**config.mk**
```make
export PLATFORM = asap7
export DESIGN_NAME = bcd_updown_counter_n
export DESIGN_NICKNAME = d
export VERILOG_FILES = /design/src/rtl/bcd_updown_counter_n.sv
export SDC_FILE = /design/constraint.sdc
export NUM_CORES = 1
export LEC_CHECK = 0
export BUFFER_PORTS_ARGS = -buffer_cell BUFx2_ASAP7_75t_R
export CORE_UTILIZATION = 40
export CORNER = WC
export DETAILED_ROUTE_END_ITERATION = 10
export MAX_ROUTING_LAYER = M5
export SLEW_MARGIN = 10
export SYNTH_ARGS = -nofsm -noshare
export SYNTH_HDL_FRONTEND = slang
export SYNTH_SLANG_ARGS = --single-unit
```
**constraint.sdc**
```tcl
# times in ps, capacitances in fF
create_clock -name clk -period 640 [get_ports clk]
set_clock_uncertainty 15 [all_clocks]
set_input_delay 96 -clock clk [delete_from_list [all_inputs] [get_ports clk]]
set_output_delay 96 -clock clk [all_outputs]
set_load 2 [all_outputs]
```
**src/rtl/bcd_updown_counter_n.sv**
```systemverilog
// Multi-digit packed-BCD up/down counter with enable prescaler, synchronous clamped load,
// wrap/saturate boundary mode and a registered one-cycle terminal-count pulse.
module bcd_updown_counter_n #(
  parameter int DIGITS   = 4,
  parameter int PRESCALE = 1,
  parameter int PW       = 32
) (
  input  logic                clk,
  input  logic                rst_n,
  input  logic                en_i,
  input  logic                ud_i,
  input  logic                sat_i,
  input  logic                load_i,
  input  logic [4*DIGITS-1:0] load_val_i,
  output logic [4*DIGITS-1:0] q_o,
  output logic                tick_o,
  output logic                tc_o
);

  localparam int              W         = 4 * DIGITS;
  localparam logic [PW-1:0]   PRES_LAST = PW'(PRESCALE - 1);
  localparam logic [W-1:0]    MAX_BCD   = {DIGITS{4'h9}};

  logic [W-1:0]  q_q, q_d;
  logic [PW-1:0] pres_q, pres_d;
  logic          tc_q, tc_d;
  logic          at_max, at_min, tick;

  // Out-of-range nibbles become 9 so an illegal BCD code can never be stored.
  function automatic logic [W-1:0] clamp_bcd(input logic [W-1:0] v);
    logic [W-1:0] r;
    r = v;
    for (int i = 0; i < DIGITS; i++) begin
      if (v[4*i +: 4] > 4'd9) r[4*i +: 4] = 4'd9;
    end
    return r;
  endfunction

  function automatic logic [W-1:0] step_up(input logic [W-1:0] v);
    logic [W-1:0] r;
    logic         carry;
    r     = v;
    carry = 1'b1;
    for (int i = 0; i < DIGITS; i++) begin
      if (carry) begin
        if (v[4*i +: 4] == 4'd9) begin
          r[4*i +: 4] = 4'd0;
        end else begin
          r[4*i +: 4] = v[4*i +: 4] + 4'd1;
          carry       = 1'b0;
        end
      end
    end
    return r;
  endfunction

  function automatic logic [W-1:0] step_down(input logic [W-1:0] v);
    logic [W-1:0] r;
    logic         borrow;
    r      = v;
    borrow = 1'b1;
    for (int i = 0; i < DIGITS; i++) begin
      if (borrow) begin
        if (v[4*i +: 4] == 4'd0) begin
          r[4*i +: 4] = 4'd9;
        end else begin
          r[4*i +: 4] = v[4*i +: 4] - 4'd1;
          borrow      = 1'b0;
        end
      end
    end
    return r;
  endfunction

  always_comb begin
    at_max = 1'b1;
    at_min = 1'b1;
    for (int i = 0; i < DIGITS; i++) begin
      if (q_q[4*i +: 4] != 4'd9) at_max = 1'b0;
      if (q_q[4*i +: 4] != 4'd0) at_min = 1'b0;
    end
  end

  assign tick = en_i & (pres_q == PRES_LAST) & ~load_i;

  // NOTE: every next-state signal gets a default first, so no path leaves it unassigned (no latch).
  always_comb begin
    q_d    = q_q;
    pres_d = pres_q;
    tc_d   = 1'b0;
    if (load_i) begin
      q_d    = clamp_bcd(load_val_i);
      pres_d = '0;
    end else if (en_i) begin
      pres_d = (pres_q == PRES_LAST) ? '0 : pres_q + PW'(1);
      if (tick) begin
        if (ud_i) begin
          if (at_max) begin
            tc_d = 1'b1;
            q_d  = sat_i ? q_q : '0;
          end else begin
            q_d  = step_up(q_q);
          end
        end else begin
          if (at_min) begin
            tc_d = 1'b1;
            q_d  = sat_i ? q_q : MAX_BCD;
          end else begin
            q_d  = step_down(q_q);
          end
        end
      end
    end
  end

  // NOTE: sequential state uses non-blocking assignments so all registers update together.
  always_ff @(posedge clk or negedge rst_n) begin
    if (!rst_n) begin
      q_q    <= '0;
      pres_q <= '0;
      tc_q   <= 1'b0;
    end else begin
      q_q    <= q_d;
      pres_q <= pres_d;
      tc_q   <= tc_d;
    end
  end

  assign q_o    = q_q;
  assign tick_o = tick;
  assign tc_o   = tc_q;

endmodule
```
Word level (Yosys, flattened, before mapping). Index checks and enable logic that the tools add are counted.

Register bits: 49. Word-level logic and storage cells: 136. Output and inout bits: 18.

Bitwise operators: 3. Add/sub/neg operators: 9. Reduce and logical (&&, ||, !) cells: 18. Magnitude comparators: 4. Mux-type cells: 83. Equality and inequality tests: 13.

Operators by type and width (count): two-way mux 16 bit (8); two-way mux 32 bit (3); two-way mux 4 bit (18); two-way mux 1 bit (54); adder 32 x 1 -> 32 bit (second input constant) (1); logical NOT 32 bit (1); nonzero test 4 bit (7); inequality test 4 bit (second input constant) (6); AND reduction 6 bit (3); adder 4 x 1 -> 4 bit (second input constant) (4); == test 4 bit (second input constant) (4); greater-than comparator 4 bit (second input constant) (4); logical NOT 4 bit (4); subtractor 4 x 1 -> 4 bit (second input constant) (4); inequality test 4 x 1 -> 1 bit (second input constant) (3); AND reduction 4 bit (1); nonzero test 2 bit (2); AND 1 bit (2); NOT 1 bit (1).

Logic depth before layout (Yosys ltp). Gate-level depths: netlist (run 1).

Word-level depth: 28. Depth in mapped cells: 9.

Least setup slack after synthesis (run 1). No wires, ideal clock.

Kind: register to register. Start: reg pres_q[13]. End: reg pres_q[31]. Period minus slack after synthesis: 584.3 ps. Setup slack: 55.7 ps. Library setup time: 33.9 ps. Data required time: 591.1 ps. Data arrival time: 535.4 ps. Cell stages (with the launch flop): 7. Cells stage by stage: DFFASRHQNx1 -> OR4x1 -> OR5x1 -> OR5x1 -> OR5x1 -> XOR2x2 -> AND2x2.

Cells in the longest elaborated chain, start to end: 4.

Ends and longest elaborated chain: start, declared (line 25) `logic [PW-1:0] pres_q, pres_d;`; start signal, assigned (line 124) `pres_q <= pres_d;`; adder 32 x 1 -> 32 bit or logical NOT 32 bit (tied branches) (line 95) `pres_d = (pres_q == PRES_LAST) ? '0 : pres_q + PW'(1);`; two-way mux 32 bit * (line 95); two-way mux 32 bit * (line 94) `end else if (en_i) begin`; two-way mux 32 bit * (line 91) `if (load_i) begin`.

Every way passes the cells marked *; elsewhere a longest branch is shown, timed or not. The select of a mux whose other input is x is not followed. A chain may end at the register's enable or synchronous reset.

Final worst setup path (run 1).
Start: reg pres_q[0]. End: reg pres_q[16].

The elaborated chain is that of the path after synthesis.

==> impl_metrics.toml, run 1 <==
[clock_tree]
cts-root-buf = "BUFx4"
cts_setup_buffers = 0
htree_levels = 2
cts_tree = "built"
ctsResizeCount = 0
ctsHoldBuffers = 0
numCtsBuffers = 5
clk_pin_slew_ps = 39
clk_latency_ps = 85
cts_sinks = 49
cts_buffer_depth = 2

[timing]
setup-tns-final_ps = 0
slew_headroom_pct = 36.9
finalCriticalPeriod_ps = 599
report.final.slew_viol_count = 0
rsz0062_at_grt = "false"
tightest_slew_ps = 202
finalCritPeriodShare_pct = 93.6
finalSetupViolations = 0
final_hold_viol_count = 0
max_freq_mhz = 1670

[cells_and_area]
utilization_pct = 47.6
syn_to_final_growth_pct = 16.1
final_nets = 498
mostFrequentLayoutCell = "BUFx2"
drive_above_1_share_pct = 35.5
layout_common_cells = "70 x BUFx2, 49 x DFFASRHQNx1, 49 x TIEHIx1, 32 x OR3x1, 26 x AND3x1"
diodes = 0
fin_area_um2 = 59.5

[logic_synthesis]
ys_ff_latch = 49
synth-async-reset-ratio_pct = 100
syn_area_um2 = 51.2
postSynthAreaPerCell_um2 = 0.135
ys_seq_area_share_pct = 36.2
ys_types = 37
ys.warnings.count = 1
synth_cells = 379
ys.flop_type = "DFFASRHQNx1"

[run_status]
status = "complete, no violations"

[die]
start_util_pct = 41.0
die_area_um2 = 177
chipHeight_um = 13.3
die_w_um = 13.3
pin_count = 40
core_um2 = 125
rows = 41

[placement]
port_buffers = 39
place_congestion = 0.540
dp_hpwl_um = 772
placed_area_um2 = 58.7

[grt]
gr-usage-all-layers_pct = 9.59
grt-ovfl-total = 0
grt_pass1_vias = 3763
grt_max_degree = 45
grt_first_pass_wirelength_mm = 1.72

[setup_path]
worst_r2r_path_depth = 6
cp.required_ps = 681
worstPathArrival_ps = 640
worstSetupEndpointType = "register"
startpoint_type = "register"
cp_max_fo = 7
criticalPathCategory = "reg2reg"

[worst_hold_path]
min-delay-path-class = "in2async"

[routing]
totalWireLength_mm = 1.04
ant_nets = 0
firstDrtPassIters = 3
vias = 3902
wl_per_cell_um = 1.86
drt_iter0_markers = 91
drcViolationCount = 0
viasPerCell = 6.99

[power_and_ir_drop]
power_density_nw_per_um2 = 3030
vdd_drop_max_mv = 1.72
power_mw = 0.181
p_leak_nw = 607

[job]
max_cap_violations = 0
[path summary, 6_finish.rpt]
kind / endpoint / slack, ps / start
worst max-delay path: pres_q[16] / 41 / pres_q[0]
worst min-delay path: pres_q[5] / 25 / rst_n
worst max register to register: pres_q[16] / 41 / pres_q[0]
worst min register to register: q_o[11] / 97 / q_o[11]
max in group asynchronous: pres_q[23] / 418 / rst_n
min in group clk: q_o[6] / 29 / load_val_i[6]
[synth_stat cells (2+ instances only)]
| master | number | area share, % |
|---|---|---|
| AO222x2 | 2 | 0.68 |
| AO22x1 | 2 | 0.51 |
| AO221x1 | 2 | 0.57 |
| AND4x1 | 21 | 4.2 |
| NOR2x1 | 16 | 2.7 |
| NAND2x1 | 19 | 3.2 |
| OA21x2 | 23 | 4.6 |
| BUFx3 | 3 | 0.51 |
| AO32x1 | 2 | 0.46 |
| XOR2x2 | 17 | 5.3 |
| OAI21x1 | 10 | 2.3 |
| OR5x1 | 10 | 2.3 |
| XNOR2x1 | 2 | 0.68 |
| OA33x2 | 2 | 0.57 |
| BUFx2 | 24 | 3.4 |
| DFFASRHQNx1 | 49 | 36 |
| OA211x2 | 8 | 1.8 |
| AOI21x1 | 10 | 2.3 |
| AND2x2 | 22 | 3.8 |
| OR4x1 | 14 | 2.8 |
| AND3x1 | 26 | 4.4 |
| OR3x1 | 32 | 5.5 |
| INVx1 | 25 | 2.1 |
| AO21x1 | 14 | 2.4 |
| XNOR2x2 | 9 | 2.8 |
| OR2x2 | 4 | 0.68 |
[critical path, cell delays in order, from the launching register on]
cell,delay [ps]
DFFASRHQNx1,134
OR4x1,83
OR5x1,109
OR4x1,99
OR4x1,74
XNOR2x1,36
NOR2x1,17
[final cells by class]
class	instances	area, µm²
clock buffer	7	0.758
multi-input combinational	276	29.4
sequential	49	18.6
fill	665	65.4
tie	49	2.14
timing repair buffer	70	5.12
inverter	25	1.11
tap	82	2.39
[cell families after synthesis]
group,count (synthesis),synth area share [%]
other,1,0.0853
AO/OA/AOI/OAI,81,18.2
buffers and inverters,53,6.29
XOR/XNOR,28,8.82
AND/OR/NAND/NOR,167,30.4
flip-flops,49,36.2
[layer usage]
metal  up-vias  GRT usage (%)  wire length, µm  share of wire [%]
M7           -              -                0                  0
M6           0              -                0                  0
M5           0           2.13               27                2.6
M4          26           1.41               51                4.9
M3         156           16.1              560                 54
M2        2215           16.0              401                 39
M1        1505              -                -                  -
[report_power, final]
group / leakage [nW] / switching, mW / internal, mW
logic: 495 / 0.0395 / 0.0401
clock network: 12.5 / 0.0216 / 0.0164
registers: 100 / 0.00828 / 0.0541
[metrics by stage]
stage,worst slack (ps),instances,hold slack [ps]
final,40.8,558,25.1
after detailed placement,47.4,551,96.5
after global routing,27.8,558,26.9
after CTS,42.3,558,27.0
after global placement,49.3,551,97.9
after floorplan,55.7,427,52.8
[state kept, by name, indices dropped and copies added (netlist names)]
register and count:
pres_q 32, tc_o 1, q_o 16
(Power assumes the default switching activity.)
==> run 2, diff against run 1 <==
- CTS_BUF_LIST: not set -> BUFx16f_ASAP7_75t_R
- clock period: 640 -> 540 ps (I/O delays scaled with it)
==> run 2 against run 1 <==
  * Largest power group unchanged
  * Combinational power increased by 30%
  * Fmax increased by 12%
  * Clock power grew 130%
  * Sequential cell count unchanged
  * Cell area grew 8.9%
==> impl_metrics.toml, run 2 (synthesis gave the netlist of run 1 again) <==
[setup_path]
criticalPathCategory = "reg2reg"
cp.required_ps = 551
path_common_cell = "OR5x1"
cp_slowest_cell = "DFFASRHQNx1"
path_cells = "OR5x1 -> OR5x1 -> OR5x1 -> OR5x1 -> XOR2x2 -> AND2x2"
worstPathArrival_ps = 546
slowest_delay_ps = 102
startpoint_type = "register"
worstSetupEndpointType = "register"
cp_max_fo = 4

[die]
pin_count = 40
die_w_um = 13.3
core_um2 = 125
start_util_pct = 41.0
rows = 41
chipHeight_um = 13.3
die_area_um2 = 177

[routing]
totalWireLength_mm = 1.09
viasPerCell = 6.69
drcViolationCount = 0
ant_nets = 0
drt_iter0_markers = 78
firstDrtPassIters = 3
drt-m2-wl_um = 401
vias = 4107
maxUsedRoutingLayer = "M5"
wl_m4_um = 66
wl_per_cell_um = 1.77
wl_m3_um = 594

[timing]
finalWorstSetupSlack_ps = 4.44
hold_ws_ps = 39.6
finalSetupViolations = 0
max_freq_mhz = 1870
rsz0062_at_grt = "true"
tightest_slew_ps = 173
finalCritPeriodShare_pct = 99.2
slew_headroom_pct = 46.1
final_hold_viol_count = 0
report.final.slew_viol_count = 0
finalCriticalPeriod_ps = 536

[cells_and_area]
diodes = 0
final_nets = 553
largest_reg_flops = 32
drive_above_1_share_pct = 42.3
syn_to_final_growth_pct = 26.5
largest_register = "pres_q"
fin_area_um2 = 64.8
layout_common_cells = "116 x BUFx2, 49 x DFFASRHQNx1, 49 x TIEHIx1, 32 x OR3x1, 26 x AND3x1"
mostFrequentLayoutCell = "BUFx2"

[placement]
dp_hpwl_um = 847
pre_cts_ws_ps = -8.25
port_buffers = 39
place_congestion = 0.555
placed_area_um2 = 62.4

[power_and_ir_drop]
p_leak_nw = 717
vdd_drop_max_mv = 2.22
power_density_nw_per_um2 = 4070

[job]
max_cap_violations = 0

[clock_tree]
ctsHoldBuffers = 0
cts_tree = "built"
numCtsBuffers = 5
cts_sinks = 49
clk_pin_slew_ps = 19
clk_latency_ps = 58
cts_buffer_depth = 2
htree_levels = 2
cts-root-buf = "BUFx16f"

[grt]
grt_pass1_vias = 3956
grt-ovfl-total = 0
grt_first_pass_wirelength_mm = 1.79
gr-usage-all-layers_pct = 10.0
grt_max_degree = 45

[run_status]
status = "complete, no violations"

[worst_hold_path]
min-delay-path-class = "in2async"
[run 2: cell types whose count changed in the layout (fill, tap and decap cells not counted), sizes merged]
cell  before  now
BUF       77  130
INV       25   28
[run 2: path summary, 6_finish.rpt]
path,from,end,slack [ps],cells after the start
hold / removal,rst_n,pres_q[1],40,1
max in group asynchronous,rst_n,pres_q[9],327,2
setup / recovery,pres_q[8],pres_q[31],4,6
hold reg to reg,q_o[14],q_o[14],82,1
setup reg to reg,pres_q[8],pres_q[31],4,6
min in group clk,load_val_i[6],q_o[6],47,3
[run 2: area by class of cell]
class,count,area (µm²)
fillers,662,60.1
clock inverters,3,0.321
inverters,25,1.11
multi-input cells,276,29.4
repair buffers,125,9.27
clock buffers,5,1.60
tie cells,49,2.14
flip-flops and latches,49,18.6
well taps,82,2.39
[run 2: worst max-delay path, delay by kind of cell (launching register included)]
family | cells | cell delay [ps]
and+or+nand+nor | 5 | 335
DFF | 1 | 102
xor gates and xnor gates | 1 | 51
[run 2: repair_timing]
item,in CTS,in global routing
resized for setup,0,4
pin swaps,4,8
setup buffers,5,1
setup endpoints to repair,5,9
[run 2: stage by stage]
stage	TNS, ps	total power [mW]	instances	utilization (%)
detailed placement	-18.9	0.176	600	49.9
finish	0	0.264	614	51.9
global route	-22.7	0.273	614	51.9
floorplan	-122	0.151	427	-
global placement	-5.24	0.175	600	49.9
CTS	-8.33	0.265	613	51.8
[run 2: layer usage]
metal,track usage (%),vias up
M1,-,1615
M2,16.4,2280
M3,17.4,186
M4,1.59,26
M5,1.67,0
M6,-,0
M7,-,-
[run 2: power by group]
part	total [mW]	switching (mW)	leakage, nW	internal (mW)
Combinational	0.104	0.0513	576	0.0518
Clock	0.0884	0.0353	41.0	0.0531
Sequential	0.0717	0.00689	100	0.0647
==> run 3, diff against run 2 <==
- RECOVER_POWER: not set -> 25
==> run 3 against run 2 <==
  * Worst hold slack worse by 0.15 ps
  * Sequential cell count stayed put
  * Worst setup slack unchanged
  * Wire length unchanged
  * Final cell count stayed put
  * Non-clock buffer count did not move
  * Total power about the same
  * Via count unchanged
  * Critical endpoint unchanged
  * Largest power group unchanged
==> impl_metrics.toml, run 3 (synthesis gave the netlist of run 1 again) <==
[power_and_ir_drop]
power_mw = 0.264
p_leak_nw = 716
intPower_mw = 0.170
switchingPower_mw = 0.0935
pwr-share-comb_pct = 39.3
seq_power_share_pct = 27.2
pwr-share-clk_pct = 33.5
power_density_nw_per_um2 = 4070
vdd_drop_max_mv = 2.22
swShare_pct = 35.5

[clock_tree]
cts_tree = "built"
cts_buffer_depth = 2
cts_sinks = 49
clk_pin_slew_ps = 19
htree_levels = 2
cts-root-buf = "BUFx16f"
clk_latency_ps = 58
ctsHoldBuffers = 0
numCtsBuffers = 5

[setup_path]
r2r_slack_ps = 4
cp_max_fo = 4
worstSetupEndpointType = "register"
slowest_delay_ps = 102
criticalPathCategory = "reg2reg"
worstPathArrival_ps = 546
cp_slowest_cell = "DFFASRHQNx1"
path_cells = "OR5x1 -> OR5x1 -> OR5x1 -> OR5x1 -> XOR2x2 -> AND2x2"
path_common_cell = "OR5x1"
startpoint_type = "register"
cp.required_ps = 551

[die]
die_w_um = 13.3
core_um2 = 125
chipHeight_um = 13.3
pin_count = 40
die_area_um2 = 177
start_util_pct = 41.0
rows = 41

[timing]
finalCritPeriodShare_pct = 99.2
finalCriticalPeriod_ps = 536
slew_headroom_pct = 46.3
finalSetupViolations = 0
max_freq_mhz = 1870
rsz0062_at_grt = "true"
report.final.slew_viol_count = 0
finalWorstSetupSlack_ps = 4.44
final_hold_viol_count = 0
tightest_slew_ps = 172

[cells_and_area]
drive_above_1_share_pct = 42.3
utilization_pct = 51.9
layout_common_cells = "117 x BUFx2, 49 x DFFASRHQNx1, 49 x TIEHIx1, 32 x OR3x1, 26 x AND3x1"
num-fill-cells = 663
largest_register = "pres_q"
largest_reg_flops = 32
syn_to_final_growth_pct = 26.5
diodes = 0
final_nets = 553
mostFrequentLayoutCell = "BUFx2"

[placement]
dp_hpwl_um = 847
place_congestion = 0.555
pre_cts_ws_ps = -8.25
port_buffers = 39

[grt]
gr-usage-all-layers_pct = 10.0
grt_use_m4_pct = 1.59
grt_first_pass_wirelength_mm = 1.79
grt.m3_usage_pct = 17.4
grt_max_degree = 45
grt_busiest_layer = "M3"
grt_pass1_vias = 3956
grt-ovfl-total = 0
globalRoutem2Util_pct = 16.4

[routing]
viasPerCell = 6.69
wl_per_cell_um = 1.77
totalWireLength_mm = 1.09
ant_nets = 0
vias = 4107
firstDrtPassIters = 3
drcViolationCount = 0
drt_iter0_markers = 78

[job]
max_cap_violations = 0

[worst_hold_path]
min-delay-path-class = "in2async"

[run_status]
status = "complete, no violations"
==> run 3: cell count changes in the layout (fill, tap and decap cells not counted) <==
| cell | previous run | this run |
|---|---|---|
| BUFx2 | 116 | 117 |
| BUFx3 | 8 | 7 |
==> run 3: layout make-up <==
type | count | area [µm²] | area share (%)
multi-input combinational | 276 | 29.4 | 45.4
clock buffer | 5 | 1.60 | 2.47
clock inverter | 3 | 0.321 | 0.495
sequential | 49 | 18.6 | 28.7
timing repair buffer | 125 | 9.26 | 14.3
tie | 49 | 2.14 | 3.31
tap | 82 | 2.39 | 3.69
inverter | 25 | 1.11 | 1.71
==> run 3: power groups by stage <==
stage,Combinational (mW),Clock [mW],Sequential (mW)
after global routing,0.109,0.0919,0.0724
after detailed placement,0.104,0,0.0723
final,0.104,0.0884,0.0717
after floorplan,0.0802,0,0.0704
after global placement,0.102,0,0.0727
after CTS,0.104,0.0893,0.0717
==> run 3: repair_timing <==
action,4_1_cts,5_1_grt
pin swaps,4,8
endpoints found under the setup margin,5,9
resized for setup,0,4
setup buffers,5,1
==> run 3: path summary, 6_finish.rpt <==
kind | to | startpoint | cells after the start
min reg2reg | q_o[14] | q_o[14] | 1
min | pres_q[1] | rst_n | 1
max in group asynchronous | pres_q[9] | rst_n | 2
min in group clk | q_o[6] | load_val_i[6] | 3
max | pres_q[31] | pres_q[8] | 6
max reg2reg | pres_q[31] | pres_q[8] | 6
==> run 3: metal layers <==
metal / part of all wire (%) / wire length [µm] / vias to the layer above
M1: - / - / 1615
M2: 37 / 401 / 2280
M3: 55 / 594 / 186
M4: 6.1 / 66 / 26
M5: 2.1 / 23 / 0
M6: 0 / 0 / 0
M7: 0 / 0 / -
==> run 3: worst max-delay path: cells and delay by family (launching register included) <==
family / cells / cell delay, ps
XOR/XNOR: 1 / 51
flip-flops: 1 / 102
AND/OR/NAND/NOR: 5 / 335
==> run 3: stage by stage <==
stage | TNS (ps) | std cells | hold slack [ps] | cell area [µm²]
2_1_floorplan | -122 | 427 | 37.8 | 53.4
3_3_place_gp | -5.24 | 600 | 82.0 | 62.4
3_5_place_dp | -18.9 | 600 | 83.4 | 62.4
4_1_cts | -8.33 | 613 | 45.2 | 64.7
5_1_grt | -22.7 | 614 | 47.6 | 64.8
6_report | 0 | 614 | 39.5 | 64.8
